===== config.mk =====
export PLATFORM = asap7
export DESIGN_NAME = led_step_seq
export DESIGN_NICKNAME = d
export VERILOG_FILES = /design/src/rtl/led_step_seq.sv
export SDC_FILE = /design/constraint.sdc
export NUM_CORES = 1
export LEC_CHECK = 0
export ABC_AREA = 1
export BUFFER_PORTS_ARGS = -buffer_cell BUFx2_ASAP7_75t_R
export CAP_MARGIN = 5
export CORE_ASPECT_RATIO = 1.25
export CORE_MARGIN = 1.2
export CORE_UTILIZATION = 65
export CORNER = TC
export CTS_CLUSTER_SIZE = 12
export DETAILED_ROUTE_END_ITERATION = 10
export GPL_TIMING_DRIVEN = 0
export PLACE_DENSITY = 0.85
export SLEW_MARGIN = 20
export SYNTH_ARGS = -nofsm -noshare
export SYNTH_HDL_FRONTEND = slang
export SYNTH_SLANG_ARGS = --single-unit
export TNS_END_PERCENT = 50

===== constraint.sdc =====
# times in ps, capacitances in fF
create_clock -name Clk -period 790 [get_ports Clk]
set_input_delay 79 -clock Clk [delete_from_list [all_inputs] [get_ports Clk]]
set_output_delay 79 -clock Clk [all_outputs]
set_load 10 [all_outputs]

===== src/rtl/led_step_seq.sv =====
// Timed 3-bit LED position sequencer (up / down / ping-pong / manual) feeding a 3-to-8 decoder.
// Latency: position and step_pulse update on the edge that sees the advance event (1 cycle); all outputs registered.
// Backpressure: none; en freezes the sequence and clears the prescaler, the outputs are always valid.
module led_step_seq #(
    parameter int CNT_MAX   = 25_000_000,
    parameter int CNT_WIDTH = 25
) (
    input  logic       Clk,
    input  logic       Reset,
    input  logic       en,
    input  logic [1:0] mode,
    input  logic       step_req,
    output logic       a,
    output logic       b,
    output logic       c,
    output logic       step_pulse
);

    localparam logic [1:0] MODE_UP     = 2'b00;
    localparam logic [1:0] MODE_DOWN   = 2'b01;
    localparam logic [1:0] MODE_PING   = 2'b10;
    localparam logic [1:0] MODE_MANUAL = 2'b11;

    // Terminal prescaler value; CNT_MAX=1 makes this 0 so every enabled cycle ticks.
    localparam logic [CNT_WIDTH-1:0] CNT_LAST = CNT_WIDTH'(CNT_MAX - 1);

    // Ping-pong direction; only meaningful in MODE_PING, held at DIR_UP otherwise.
    typedef enum logic {
        DIR_UP   = 1'b0,
        DIR_DOWN = 1'b1
    } dir_e;

    logic [CNT_WIDTH-1:0] cnt_q, cnt_d;
    logic [2:0]           pos_q, pos_d;
    dir_e                 dir_q, dir_d;
    logic                 step_pulse_q, step_pulse_d;

    logic run_prescaler;
    logic tick;
    logic manual_step;
    logic advance;

    // Prescaler: free-runs only while enabled in a timed mode, otherwise parked at zero.
    always_comb begin
        run_prescaler = en && (mode != MODE_MANUAL);
        tick          = run_prescaler && (cnt_q == CNT_LAST);
        cnt_d         = '0;
        if (run_prescaler && !tick) begin
            cnt_d = cnt_q + 1'b1;
        end
    end

    // Advance event: timer tick in the timed modes, or an enabled request in manual mode.
    always_comb begin
        manual_step = en && (mode == MODE_MANUAL) && step_req;
        advance     = tick || manual_step;
    end

    // Next position and ping-pong direction; dir snaps back to UP whenever ping-pong is not selected.
    always_comb begin
        pos_d = pos_q;
        dir_d = DIR_UP;
        unique case (mode)
            MODE_UP: begin
                if (advance) pos_d = pos_q + 3'd1;
            end
            MODE_DOWN: begin
                if (advance) pos_d = pos_q - 3'd1;
            end
            MODE_PING: begin
                dir_d = dir_q;
                if (advance) begin
                    if (dir_q == DIR_UP) begin
                        if (pos_q == 3'd7) begin
                            // Bounce off the top without repeating 7.
                            pos_d = 3'd6;
                            dir_d = DIR_DOWN;
                        end else begin
                            pos_d = pos_q + 3'd1;
                        end
                    end else begin
                        if (pos_q == 3'd0) begin
                            // Bounce off the bottom without repeating 0.
                            pos_d = 3'd1;
                            dir_d = DIR_UP;
                        end else begin
                            pos_d = pos_q - 3'd1;
                        end
                    end
                end
            end
            MODE_MANUAL: begin
                if (advance) pos_d = pos_q + 3'd1;
            end
            default: begin
                pos_d = pos_q;
            end
        endcase
    end

    // Step strobe marks the cycle in which a new position first appears on the outputs.
    always_comb begin
        step_pulse_d = advance;
    end

    // All sequencer state, including the direction FSM, in one registered block.
    always_ff @(posedge Clk or posedge Reset) begin
        if (Reset) begin
            cnt_q        <= '0;
            pos_q        <= 3'd0;
            dir_q        <= DIR_UP;
            step_pulse_q <= 1'b0;
        end else begin
            cnt_q        <= cnt_d;
            pos_q        <= pos_d;
            dir_q        <= dir_d;
            step_pulse_q <= step_pulse_d;
        end
    end

    // Outputs come straight from flops: no combinational path from any input.
    assign a          = pos_q[2];
    assign b          = pos_q[1];
    assign c          = pos_q[0];
    assign step_pulse = step_pulse_q;

endmodule


==> flow_summary.yaml, run 1 <==
run_status:
  outcome: "completed"
drt:
  drt_iter0_drc: 31
  dr_total_vias: 1868
  routed_wl_um: 454
  avgViaCountPerCell: 5.93
  wl_m2_um: 161
  ant_nets: 0
  first_pass_iters: 2
  detail_route.wl_per_cell_um: 1.44
  wl_m4_um: 31
  drc_errors: 0
  wl_m3_um: 250
floorplan:
  fp.dieH_um: 9.98
  io_pins: 10
  fp.dieW_um: 8.47
  num_rows: 27
  core_um2: 43.7
  die_area_um2: 84.5
  start_util: 0.684
timing:
  period_needed_ps: 300
  period_share: 0.380
  rsz0062_at_grt: "no"
  tns_ps: 0
  timing.hold.ws_ps: 51.1
  slew_headroom: 0.592
  max_freq_mhz: 3330
  finalSetupViolCount: 0
  tightestPinTransition_ps: 131
  hold_viol: 0
  fin_skew_ps: 6.05
  slew_viol_final: 0
synthesis:
  syn_inst: 215
  ys.warnings.count: 1
  synth-main-ff-cell: "DFFASRHQNx1"
  synth-seq-cells: 30
  ys_seq_area_frac: 0.380
  synth_top_area_cell: "DFFASRHQNx1"
  avgSynthCellArea_um2: 0.139
  yosysMostFrequentCell: "NOR2x1"
  synth.cell_area_um2: 29.9
  yosysUniqueCellTypes: 26
  yosysTopAreaCellShare: 0.380
  yosys-top-cells-area: "DFFASRHQNx1 (38%), NOR2x1 (10%), AND3x4 (7.5%)"
  async_reset_ff_frac: 1.00
  synth_common_cells: "NOR2x1 (35), DFFASRHQNx1 (30), INVx1 (28)"
place:
  portBuffers: 9
  gp_congestion: 0.488
  hpwlAfterDp_um: 352
  dp_cells: 307
pwr:
  switchingPower_w: 0.0000412
  vdd.ir_drop.worst_uv: 830
  pwr-share-comb: 0.347
  sequentialPowerShare: 0.326
  clkPwrFrac: 0.327
  p_int_w: 0.0000576
  switching_share: 0.417
  p_leak_nw: 23.1
  power_density_mw_per_mm2: 2880
clocking:
  cts_buffers: 5
  clk-insertion-delay-late_ps: 51
  post_cts_resized: 0
  cts.htree.levels: 2
  clockBufferDepth: 2
  cts_tree: "built"
  postCtsSetupBuffers: 0
  cts_num_sinks: 30
  root_buffer: "BUFx2"
  ctsHoldBuffers: 0
  clk_pin_slew_ps: 31
critical_path:
  cp_data_required_time_ps: 824
  cp.arrival_ps: 334
  endpoint_kind: "flip-flop"
  start_kind: "flip-flop"
  worstPathMaxFanout: 10
  worst-setup-path-type: "reg -> reg"
worst_hold_path:
  hp-class: "in -> async"
global_routing:
  grt_pass1_vias: 1772
  overflow: 0
  grt_pass1_wl_um: 756
  grt_max_degree: 31
  grtUsageTotal: 0.0723
finish:
  area_growth_pct: 14.5
  antenna_cells: 0
  stdcell_count: 315
  fin_nets: 266
  drive_above_1_share: 0.261
job:
  drv_cap: 0
## power groups by stage
| stage | logic [W] | clock network [W] | registers (W) |
|---|---|---|---|
| 2_1_floorplan | 0.0000296 | 0 | 0.0000329 |
| 3_3_place_gp | 0.0000341 | 0 | 0.0000331 |
| 3_5_place_dp | 0.0000343 | 0 | 0.0000332 |
| 4_1_cts | 0.0000344 | 0.0000325 | 0.0000323 |
| 5_1_grt | 0.0000359 | 0.0000341 | 0.0000325 |
| 6_report | 0.0000342 | 0.0000323 | 0.0000322 |
## registers in the layout (all words and copies together), names as in the netlist
name,cells
dir_q,1
pos_q,3
step_pulse,1
cnt_q,25
## metal layers
metal,vias to the layer above,share of wire,track usage
M1,746,-,-
M2,1027,0.35,0.147
M3,81,0.55,0.160
M4,14,0.068,0.0197
M5,0,0.024,0.0223
M6,0,0,0
M7,-,0,0
## per-stage QoR
step                area [µm²]  power (W)  setup slack, ps  utilization
floorplan                 31.2  0.0000626              517            -
global placement          33.4  0.0000672              483        0.764
detailed placement        33.4  0.0000675              481        0.764
CTS                       34.2  0.0000991              491        0.783
global route              34.2   0.000102              482        0.783
finish                    34.2  0.0000988              490        0.783
## worst max-delay path, cell delays in order, from the launching register on
cell         delay (ps)
DFFASRHQNx1          85
NOR2x2               25
NAND2x2              30
NOR2x2               23
AND2x4               26
AOI21x1              27
BUFx4f               36
AND3x4               29
## path summary, 6_finish.rpt
path / start / to / slack [ps] / cells after the start
max: cnt_q[0] / cnt_q[23] / 490 / 7
min: Reset / pos_q[2] / 51 / 2
max reg2reg: cnt_q[0] / cnt_q[23] / 490 / 7
min reg2reg: cnt_q[20] / cnt_q[20] / 76 / 2
max in group asynchronous: Reset / cnt_q[24] / 705 / 2
min in group Clk: en / step_pulse / 71 / 4
## logic make-up (layout without fill, tap and decap cells)
group / after synthesis / count (layout) / synth area share
AND/OR/NAND/NOR: 121 / 121 / 0.434
flip-flops: 30 / 30 / 0.380
buffers and inverters: 30 / 47 / 0.0497
AO/OA/AOI/OAI: 25 / 25 / 0.0912
XOR/XNOR: 8 / 8 / 0.0429
other: 1 / 30 / 0.00146
## layout make-up
class,count,area (µm²)
Tie cell,30,1.31
Clock buffer,8,0.816
Tap cell,54,1.57
Inverter,28,1.24
Multi-Input combinational cell,154,17.0
Buffer,2,0.262
Fill cell,245,9.46
Timing Repair Buffer,9,0.656
Sequential cell,30,11.4
## layout by cell type, fill, tap and decap left out, types with 6 or more instances in the layout
| cell type | instances |
|---|---|
| NOR2x1 | 35 |
| NAND3x1 | 6 |
| OAI21x1 | 12 |
| DFFASRHQNx1 | 30 |
| AND2x2 | 13 |
| BUFx2 | 15 |
| AND3x1 | 7 |
| NAND2x1 | 25 |
| INVx1 | 27 |
| TIEHIx1 | 30 |
| AND3x4 | 11 |
| XOR2x2 | 6 |
No activity file was read; power rests on OpenSTA's default activity.
==> inputs of run 2 (changes only) <==
ABC_AREA = 0   (was 1)
CORE_UTILIZATION = 55   (was 65)
PLACE_DENSITY = 0.77   (was 0.85)
clock period = 244 ps   (was 790 ps; I/O delays follow)
==> flow_summary.yaml, run 2 <==
synthesis:
  synth_top_area_cell: "DFFASRHQNx1"
  ys.warnings.count: 1
  yosysTopAreaCellShare: 0.446
  synth_common_cells: "DFFASRHQNx1 (30), AND3x1 (16), OR3x1 (14)"
  ys_seq_area_frac: 0.446
  synth.cell_area_um2: 25.5
  yosysMostFrequentCell: "DFFASRHQNx1"
  yosys-top-cells-area: "DFFASRHQNx1 (45%), AND3x1 (5.5%), OR3x1 (4.8%)"
  syn_inst: 178
  async_reset_ff_frac: 1.00
  synth-seq-cells: 30
  avgSynthCellArea_um2: 0.143
  yosysUniqueCellTypes: 28
  synth-main-ff-cell: "DFFASRHQNx1"
clocking:
  clk_pin_slew_ps: 30
  clk-insertion-delay-late_ps: 51
  root_buffer: "BUFx2"
  clockBufferDepth: 2
  cts.htree.levels: 2
  cts_tree: "built"
  cts_num_sinks: 30
  cts_buffers: 5
finish:
  fin_nets: 244
  final_area_um2: 31.5
  largest_reg_flops: 25
  final-seq-area_um2: 11.4
  mostFrequentLayoutCells: "DFFASRHQNx1 (30), TIEHIx1 (30), BUFx2 (18), AND3x1 (16), OR3x1 (14)"
  fillCellCount: 220
  area_growth_pct: 23.5
  postLayoutCoreUtil: 0.714
  multi_input_area_um2: 12.8
  reg_top3: "cnt_q (25), pos_q (3)"
  antenna_cells: 0
  drive_above_1_share: 0.343
  top_register: "cnt_q"
global_routing:
  grt_max_degree: 31
  grt_pass1_vias: 1682
  overflow: 0
  grtUsageTotal: 0.0685
  grt_pass1_wl_um: 739
timing:
  period_needed_ps: 309
  period_share: 1.27
  timing.final.ws_setup_ps: -65.4
  fin_skew_ps: 5.09
  rsz0062_at_grt: "yes"
  finalSetupViolCount: 29
  slew_viol_final: 0
  max_freq_mhz: 3230
  slew_headroom: 0.749
  hold_viol: 0
  tightestPinTransition_ps: 80.3
job:
  drv_cap: 0
drt:
  drt_iter0_drc: 16
  wl_m2_um: 160
  avgViaCountPerCell: 6.16
  ant_nets: 0
  detail_route.wl_per_cell_um: 1.53
  drc_errors: 0
  wl_m3_um: 245
  routed_wl_um: 447
  first_pass_iters: 2
  dr_total_vias: 1804
  wl_m4_um: 33
floorplan:
  core_um2: 44.1
  die_area_um2: 85.0
  num_rows: 27
  fp.dieH_um: 10.0
  start_util: 0.578
  io_pins: 10
  fp.dieW_um: 8.49
critical_path:
  cp_data_required_time_ps: 278
  worst-setup-path-type: "reg -> reg"
  cp.arrival_ps: 343
  start_kind: "flip-flop"
  worstPathMaxFanout: 5
  endpoint_kind: "flip-flop"
pwr:
  power_density_mw_per_mm2: 11800
  p_leak_nw: 23.4
  vdd.ir_drop.worst_uv: 2840
worst_hold_path:
  hp-class: "in -> reg"
place:
  hpwlAfterDp_um: 313
  dpl-instance-area_um2: 29.1
  portBuffers: 9
  gp_congestion: 0.482
run_status:
  violations: "setup timing"
  outcome: "finished with violations"
run 2: power breakdown:
part	internal (W)	switching, W
logic	0.0000761	0.000104
clock network	0.0000378	0.0000519
registers	0.0000976	0.00000529
total	0.000212	0.000161
run 2: cell type report:
class                   count  area share
flip-flops and latches     30       0.361
inverters                  12      0.0176
well taps                  54      0.0500
plain buffers               9      0.0310
clock inverters             2     0.00463
repair buffers             25      0.0713
clock buffers               6      0.0171
multi-input cells         125       0.406
tie cells                  30      0.0417
run 2: worst paths after layout:
kind	from	end	slack (ps)	cells past startpoint
min in group asynchronous	Reset	step_pulse	18	4
hold / removal	en	cnt_q[5]	15	3
max in group asynchronous	Reset	cnt_q[8]	159	5
setup / recovery	cnt_q[4]	cnt_q[13]	-65	6
setup reg to reg	cnt_q[4]	cnt_q[13]	-65	6
hold reg to reg	cnt_q[22]	cnt_q[22]	66	1
run 2: critical path, cell delays in order (launching register included):
cell and delay, ps:
DFFASRHQNx1 66, OR5x1 54, OR5x1 65, BUFx6f 29, OR3x1 34, NAND2x1 16, AND3x2 29
run 2: kinds of logic after synthesis:
kind of cell    after synthesis  share of synthesized area
compound gates               25                      0.110
xor+xnor                      8                     0.0503
buf+inv                      22                     0.0537
flops                        30                      0.446
other cells                   1                    0.00172
simple gates                 92                      0.338
run 2: layer usage:
layer  share of wire  vias up  track usage
M7                 0        -            0
M6                 0        0            0
M5             0.016        0       0.0176
M4             0.074       10       0.0195
M3              0.55       89        0.151
M2              0.36     1005        0.142
M1                 -      700            -
run 2: timing repair:
item,in CTS,in global routing
endpoints found under the setup margin,31,31
setup buffers,5,5
hold buffers,0,2
pin swaps,8,7
hold endpoints to repair,0,7
gates cloned,1,1
gates resized for setup,9,4
run 2: metrics by stage:
step           hold slack [ps]  TNS, ps  setup slack [ps]  instances  power (W)
3_3_place_gp              66.6    -1747             -87.7        270   0.000272
4_1_cts                   12.5    -1771             -76.4        284   0.000368
6_report                  14.7    -1359             -65.4        293   0.000373
2_1_floorplan             48.0    -1375             -73.5        207   0.000253
5_1_grt                   13.2    -1614             -72.7        293   0.000388
3_5_place_dp              68.0    -1832             -91.4        270   0.000275
==> inputs of run 3 (changes only) <==
CORE_UTILIZATION = 65   (was 55)
PLACE_DENSITY = 0.85   (was 0.77)
TNS_END_PERCENT = 20   (was 50)
clock period = 390 ps   (was 244 ps; I/O delays follow)
==> flow_summary.yaml, run 3 (synthesis gave the netlist of run 2 again) <==
global_routing:
  grt_max_degree: 31
  overflow: 0
  grt_pass1_vias: 1649
  grt_pass1_wl_um: 712
  grtUsageTotal: 0.0701
place:
  hpwlAfterDp_um: 314
  dp_cells: 266
  dpl-instance-area_um2: 28.9
  gp_congestion: 0.491
  portBuffers: 9
critical_path:
  slowest_delay_ps: 80
  startpoint: "cnt_q[0]"
  crit_path_end: "cnt_q[13]"
  worstPathMaxFanout: 10
  rr_worst_depth: 7
  r2r-end: "cnt_q[13]"
  r2r-start: "cnt_q[0]"
  endpoint_kind: "flip-flop"
  reg2reg_setup_slack_ps: 47
  start_kind: "flip-flop"
  cp_data_required_time_ps: 421
  critPathTopFamily: "simple AND/OR/NAND/NOR gates"
  cp_cell_sequence: "OR5x1 > BUFx3 > OR5x1 > BUFx6f > OR3x1 > NAND2x1 > AND3x2"
  crit_buf_inv: 2
  worst-setup-path-type: "reg -> reg"
  slowest_stage: "DFFASRHQNx1"
  path_depth: 7
  cp.arrival_ps: 374
  critPathMostFrequentCell: "OR5x1"
timing:
  hold_viol: 0
  fin_skew_ps: 4.79
  tns_ps: 0
  slew_viol_final: 0
  rsz0062_at_grt: "no"
  period_share: 0.879
  max_freq_mhz: 2920
  slew_headroom: 0.752
  period_needed_ps: 343
  finalSetupViolCount: 0
  tightestPinTransition_ps: 79.3
clocking:
  clockBufferDepth: 2
  cts_tree: "built"
  clk-insertion-delay-late_ps: 49
  root_buffer: "BUFx2"
  cts_num_sinks: 30
  cts.htree.levels: 2
  post_cts_resized: 0
  cts_buffers: 5
  clk_pin_slew_ps: 28
drt:
  wl_m2_um: 142
  detail_route.wl_per_cell_um: 1.49
  ant_nets: 0
  drt_iter0_drc: 33
  drc_errors: 0
  first_pass_iters: 2
  dr_total_vias: 1732
  routed_wl_um: 410
  wl_m4_um: 33
  avgViaCountPerCell: 6.28
  wl_m3_um: 227
floorplan:
  core_um2: 37.2
  io_pins: 10
  fp.dieH_um: 9.40
  fp.dieW_um: 8.00
  num_rows: 25
  start_util: 0.686
  die_area_um2: 75.2
pwr:
  vdd.ir_drop.worst_uv: 4860
  pwr-share-comb: 0.488
  switching_share: 0.434
  total_power_w: 0.000216
  clkPwrFrac: 0.212
  p_leak_nw: 20.2
  p_int_w: 0.000123
  switchingPower_w: 0.0000939
  power_density_mw_per_mm2: 7270
  sequentialPowerShare: 0.299
finish:
  fillCellCount: 167
  final-seq-area_um2: 11.4
  drive_above_1_share: 0.292
  stdcell_count: 276
  antenna_cells: 0
  reg_top3: "cnt_q (25), pos_q (3)"
  mostFrequentLayoutCells: "DFFASRHQNx1 (30), TIEHIx1 (30), BUFx2 (23), AND3x1 (16), OR3x1 (14)"
  area_growth_pct: 16.7
  fin_nets: 232
  largest_reg_flops: 25
  final_area_um2: 29.8
  multi_input_area_um2: 12.7
  top_register: "cnt_q"
worst_hold_path:
  hp-class: "in -> async"
job:
  drv_cap: 0
run_status:
  outcome: "completed"
-- run 3: what timing repair did --
action                    in CTS  in global routing
setup buffers                  0                  0
hold buffers                   0                  1
hold endpoints to repair       0                  4
-- run 3: cell type report --
class,count,area share
multi-input combinational,125,0.427
sequential,30,0.382
tap,50,0.0490
tie,30,0.0441
timing repair buffer,12,0.0343
buffer,10,0.0284
inverter,12,0.0176
clock buffer,7,0.0171
-- run 3: power groups by stage --
stage	clock network, W	registers, W	logic, W
2_1_floorplan	0	0.0000663	0.0000917
4_1_cts	0.0000466	0.0000649	0.000105
5_1_grt	0.0000492	0.0000652	0.000111
3_3_place_gp	0	0.0000667	0.000103
6_report	0.0000460	0.0000648	0.000106
3_5_place_dp	0	0.0000667	0.000105
-- run 3: tightest hold or removal path, stage by stage --
cell and delay (ps):
BUFx2 15, BUFx2 17, INVx1 33
-- run 3: layer usage --
metal  global-route usage  share of wire  up-vias
M4                 0.0181          0.080       11
M2                  0.143           0.35      945
M1                      -              -      675
M6                      0              0        0
M5                 0.0166          0.017        0
M7                      0              0        -
M3                  0.159           0.55      101
-- run 3: how the worst min path moves through the flow --
| stage | start | endpoint | slack (ps) | depth (start not counted) |
|---|---|---|---|---|
| after floorplan | en | cnt_q[5] | 59 | 2 |
| after global placement | cnt_q[22] | cnt_q[22] | 68 | 1 |
| after detailed placement | cnt_q[22] | cnt_q[22] | 68 | 1 |
| after CTS | en | cnt_q[5] | 26 | 3 |
| after global routing | Reset | cnt_q[6] | 16 | 3 |
| final | Reset | cnt_q[6] | 17 | 3 |
-- run 3: metrics by stage --
| stage | setup slack (ps) | util | hold slack [ps] |
|---|---|---|---|
| final | 47.1 | 0.800 | 17.1 |
| after detailed placement | 55.4 | 0.777 | 68.0 |
| after CTS | 50.6 | 0.791 | 26.4 |
| after global routing | 42.4 | 0.800 | 15.9 |
| after global placement | 57.6 | 0.777 | 68.0 |
| after floorplan | 72.3 | - | 58.6 |
